## src/rtl/distance_newton_ctrl.sv

```systemverilog
// distance_newton_ctrl: floor(sqrt(dx^2+dy^2)) for two unsigned 32-bit points,
// computed by integer Newton iteration over one shared restoring divider.
//
// Handshake: a request is taken when start=1 and the engine is idle at a rising
// edge. busy is high from the cycle after acceptance through the DONE cycle.
// res_valid pulses for exactly one cycle, and res/iters/converged are valid then.
// res/iters/converged are registered and keep their values while idle.
// A start seen while busy is dropped, not queued.
module distance_newton_ctrl #(
   parameter int MAX_ITER = 16
) (
   input  logic        clk,
   input  logic        rst_n,
   input  logic        start,
   input  logic [31:0] x1,
   input  logic [31:0] y1,
   input  logic [31:0] x2,
   input  logic [31:0] y2,
   output logic        busy,
   output logic        res_valid,
   output logic [31:0] res,
   output logic [7:0]  iters,
   output logic        converged
);

   typedef enum logic [2:0] {
      S_IDLE = 3'd0,
      S_PREP = 3'd1,
      S_DIV  = 3'd2,
      S_UPD  = 3'd3,
      S_DONE = 3'd4
   } state_t;

   localparam logic [7:0] MAX_ITER_C = 8'(MAX_ITER);

   state_t      state;
   state_t      state_nxt;

   logic [31:0] ax, ay, bx, by;  // latched operands
   logic [31:0] sq;              // dividend, reused on every iteration
   logic [31:0] cur;             // current Newton estimate (never 0 in DIV)
   logic [31:0] dvd;             // dividend shift register
   logic [31:0] rem;             // partial remainder, always < cur
   logic [31:0] q;               // quotient being assembled MSB first
   logic [4:0]  bit_cnt;         // divider step counter 31..0
   logic [7:0]  iter_cnt;        // completed non-converging updates

   logic [31:0] dx, dy, sq_c, cur_init, diff, nxt;
   logic [32:0] manh, trial;
   logic        trial_ge;
   logic [7:0]  cnt_inc;

   // Datapath arithmetic shared by the PREP, DIV and UPD states.
   always_comb begin
      dx       = (ax >= bx) ? (ax - bx) : (bx - ax);
      dy       = (ay >= by) ? (ay - by) : (by - ay);
      sq_c     = dx * dx + dy * dy;
      manh     = {1'b0, dx} + {1'b0, dy};
      cur_init = (manh > 33'h0_0001_0000) ? 32'h0001_0000 : manh[31:0];
      trial    = {rem, dvd[31]};
      trial_ge = (trial >= {1'b0, cur});
      // Only used when trial >= cur, so the result is below cur and fits in 32 bits.
      diff     = trial[31:0] - cur;
      // floor((cur+q)/2) without a 33-bit sum: halve each term, add the carried LSB pair.
      nxt      = {1'b0, cur[31:1]} + {1'b0, q[31:1]} + {31'd0, cur[0] & q[0]};
      cnt_inc  = iter_cnt + 8'd1;
   end

   // State register.
   always_ff @(posedge clk) begin
      if (!rst_n) state <= S_IDLE;
      else        state <= state_nxt;
   end

   // Next-state decode.
   always_comb begin
      state_nxt = state;
      case (state)
         S_IDLE: if (start) state_nxt = S_PREP;
         S_PREP: state_nxt = (sq_c == 32'd0) ? S_DONE : S_DIV;
         S_DIV:  if (bit_cnt == 5'd0) state_nxt = S_UPD;
         S_UPD: begin
            if (nxt >= cur)                 state_nxt = S_DONE;
            else if (cnt_inc == MAX_ITER_C) state_nxt = S_DONE;
            else                            state_nxt = S_DIV;
         end
         S_DONE: state_nxt = S_IDLE;
         default: state_nxt = S_IDLE;
      endcase
   end

   // Operand latch, divider, Newton update and result registers.
   always_ff @(posedge clk) begin
      if (!rst_n) begin
         ax <= '0; ay <= '0; bx <= '0; by <= '0;
         sq <= '0; cur <= '0; dvd <= '0; rem <= '0; q <= '0;
         bit_cnt <= '0; iter_cnt <= '0;
         res <= '0; iters <= '0; converged <= 1'b0;
      end else begin
         case (state)
            S_IDLE: begin
               if (start) begin
                  ax <= x1; ay <= y1; bx <= x2; by <= y2;
               end
            end
            S_PREP: begin
               sq       <= sq_c;
               cur      <= cur_init;
               iter_cnt <= '0;
               dvd      <= sq_c;
               rem      <= '0;
               q        <= '0;
               bit_cnt  <= 5'd31;
               if (sq_c == 32'd0) begin
                  res       <= '0;
                  iters     <= '0;
                  converged <= 1'b1;
               end
            end
            S_DIV: begin
               rem     <= trial_ge ? diff : trial[31:0];
               q       <= {q[30:0], trial_ge};
               dvd     <= {dvd[30:0], 1'b0};
               bit_cnt <= bit_cnt - 5'd1;
            end
            S_UPD: begin
               if (nxt >= cur) begin
                  res       <= cur;
                  iters     <= cnt_inc;
                  converged <= 1'b1;
               end else begin
                  cur      <= nxt;
                  iter_cnt <= cnt_inc;
                  if (cnt_inc == MAX_ITER_C) begin
                     res       <= nxt;
                     iters     <= cnt_inc;
                     converged <= 1'b0;
                  end else begin
                     dvd     <= sq;
                     rem     <= '0;
                     q       <= '0;
                     bit_cnt <= 5'd31;
                  end
               end
            end
            default: ;
         endcase
      end
   end

   // Handshake outputs decode straight from the state register.
   assign busy      = (state != S_IDLE);
   assign res_valid = (state == S_DONE);

endmodule

```

## config.mk

```make
export PLATFORM = asap7
export DESIGN_NAME = distance_newton_ctrl
export DESIGN_NICKNAME = d
export VERILOG_FILES = /design/src/rtl/distance_newton_ctrl.sv
export SDC_FILE = /design/constraint.sdc
export NUM_CORES = 2
export LEC_CHECK = 0
export BUFFER_PORTS_ARGS = -buffer_cell BUFx2_ASAP7_75t_R
export CAP_MARGIN = 10
export CORE_ASPECT_RATIO = 0.8
export CORE_MARGIN = 1
export CORE_UTILIZATION = 69
export CORNER = BC
export CTS_CLUSTER_DIAMETER = 8
export DETAILED_ROUTE_END_ITERATION = 10
export GPL_ROUTABILITY_DRIVEN = 0
export PLACE_DENSITY = 0.95
export RECOVER_POWER = 100
export SLEW_MARGIN = 30
export SYNTH_ARGS = -nofsm -noshare
export SYNTH_HDL_FRONTEND = slang
export SYNTH_SLANG_ARGS = --single-unit
```

## constraint.sdc

```tcl
# times in ps, capacitances in fF
create_clock -name clk -period 3100 [get_ports clk]
set_clock_uncertainty 15 [all_clocks]
set_input_delay 620 -clock clk [delete_from_list [all_inputs] [get_ports clk]]
set_output_delay 620 -clock clk [all_outputs]
set_load 5 [all_outputs]
```

==> impl_results.md <==
* Status: finished with violations
* Failing checks: max-capacitance violations, max-slew violations
* FF-to-FF path depth at 50
* Iter 0 DRT Violations at 1,850
* Synth Cell Area at 796.1 um2
* Area Growth Syn to Fin at 1.004%
* Commonest non-fill, non-tap cell in the layout: INVx1
* CP arrival at 1792 ps
* Synth Net Count at 7,547
* Crit Path Class: reg2reg
* Initial DRT Pass Iterations at 7
* Worst Hold Path Cells at 2
* Max Root-Sink Buffers at 3
* Horiz. Die Dim at 39.98 um
* Post-synth top flop: DFFHQNx1
* Pins Over Slew Limit at 161
* Vias in the first global route at 55,420
* Overall Global Routing Usage at 16.78%
* # IOs at 174
* Final period util at 56.42%
* Number of nets in the layout at 7,422
* Cells after DPL at 6,947
* Initial Util at 69.45%
* CTS sink count at 345
* Synth Instances at 6,816
* Post-detail-place hpwl at 14,590 um
* IO buf count at 173
* Commonest non-fill, non-tap cells in the layout: INVx1 (1,305), AND2x2 (687), FAx1 (600)
* Top cell by count, worst path: MAJx2
* # hold bufs at CTS at 0
* Unique cell type count in the Yosys netlist at 52
* Post-Syn Area per Cell at 0.1168 um2
* Layout cell share with drive strength beyond 1 at 40.33%
* MaxCap Viol Count at 1
* Post-route ant nets at 0
* Register area share after synthesis at 12.64%
* R2R setup slack at 1351 ps
* Pin count of the biggest net entering global routing at 130
* Yosys warns at 1
* Antenna cells at 0
* Final core utilization at 70.14%
* WHS at 30.75 ps
* Routed wire length at 18,500 um
* Worst min path class: reg2reg
* #FFs+latches synth at 345
* Crit-path slowest cell: FAx1
* FMAX at 571.8 MHz
* CTS tree: built
* Clock buffer count from CTS at 21
* H-tree levels at 1
* DR WL/cell at 2.648 um
* Via-per-instance ratio at 8.523
* Clock transition at path regs at 18 ps
* Vias at 59,540
* Clock latency on the worst-skew pair at 79 ps
* Worst EP required at 3144 ps
* Post-CTS Setup Inserts at 0
* Drt drc at 0
* First-pass GRT wire length at 28,640 um
* Max_slew headroom at -15.45%
* Async set-or-reset flop fraction in the synthesized netlist at 0%
* Critical Path Sink Type: flip-flop
* Rows at 112
* Hold Fails Final Rpt at 0
* CP Launch Type: flip-flop
* Unrepaired setup endpoints after global routing: false
* Fin crit period at 1749 ps
* Core area at 0.001146 mm2
* CTS resizes at 0
* Die ar. at 0.001294 mm2
* Setup TNS at 0 ps
* Total gr overflow at 0
* Crit path largest cell delay at 99 ps
* Worst-path maximum fanout at 65
* Chip height at 32.38 um
* Worst Max-Slew Pin Slew at 369.4 ps
* Non-filler instance count after layout at 6,986
* Final-report setup violation count at 0
* Root Buffer: BUFx8
## cell type report
type                            instances  area, um2
Multi-Input combinational cell       4811      611.6
Fill cell                            4448      342.3
Sequential cell                       345      100.6
Inverter                             1307      57.20
Clock inverter                          7      2.274
Clock buffer                           30      8.092
Timing Repair Buffer                  205      16.11
Tap cell                              281      8.194
## registers in the layout, summed over array words and instances (netlist names)
| name | cells |
|---|---|
| bx | 32 |
| bit_cnt | 5 |
| rem | 32 |
| by | 32 |
| res | 32 |
| state | 3 |
| q | 32 |
| iters | 8 |
| ax | 32 |
| ay | 32 |
| iter_cnt | 8 |
| cur | 32 |
| converged | 1 |
| sq | 32 |
| dvd | 32 |
## stage by stage
step	setup WS [ps]	area [um2]
floorplan	1647	796.1
global placement	1530	792.9
detailed placement	1501	793.7
CTS	1490	804.0
global route	1333	804.1
finish	1351	804.1
## cell usage after synthesis (76+ instances only)
library cell / count / area, um2
BUFx2: 326 / 23.77
AO21x1: 386 / 33.77
NAND2x1: 436 / 38.14
FAx1: 600 / 122.5
AND3x1: 133 / 11.63
AO32x1: 84 / 9.798
DFFHQNx1: 345 / 100.6
INVx1: 1306 / 57.12
OA21x2: 152 / 15.51
OR2x2: 95 / 8.311
MAJx2: 292 / 38.32
XNOR2x2: 591 / 94.78
OA211x2: 279 / 32.54
AND2x2: 687 / 60.10
XOR2x2: 271 / 43.46
AO22x1: 76 / 9.973
NOR2x1: 135 / 11.81
OR3x1: 77 / 6.736
## kinds of logic (layout without fill, tap and decap cells)
kind of cell	count (synthesis)	in the layout	share of synthesized area (%)
xor+xnor	877	877	17.70
buf+inv	1660	1549	10.52
simple gates	1708	1708	19.44
fa+ha+maj	892	892	20.20
compound gates	1334	1334	19.51
flops	345	345	12.64
## critical path: cells and delay by family, from the launching register on
kind | cells | cell delay, ps
compound gates | 11 | 281
xor+xnor | 4 | 109
fa+ha+maj | 21 | 697
buf+inv | 8 | 229
flops | 1 | 52
simple gates | 6 | 240
## final timing paths
kind,endpoint,start
setup / recovery,iters[6]$_SDFFE_PN0P_,by[1]$_SDFFE_PN0P_
hold / removal,q[4]$_SDFFE_PN0P_,q[3]$_SDFFE_PN0P_
setup reg to reg,iters[6]$_SDFFE_PN0P_,by[1]$_SDFFE_PN0P_
hold reg to reg,q[4]$_SDFFE_PN0P_,q[3]$_SDFFE_PN0P_
## routing by layer
layer	GRT usage [%]	vias up	part of all wire [%]	wire, um
M2	37.35	32430	28	5105
M4	5.897	605	19	3514
M3	35.53	6179	50	9278
M6	0.004720	2	0.086	16
M5	2.768	19	3.1	581
M7	0.004319	-	0.016	3
M1	-	20310	-	-
Power is left out: the tool's default activity adds up to more than one toggle a clock period on the data nets, which glitch-free logic cannot reach.
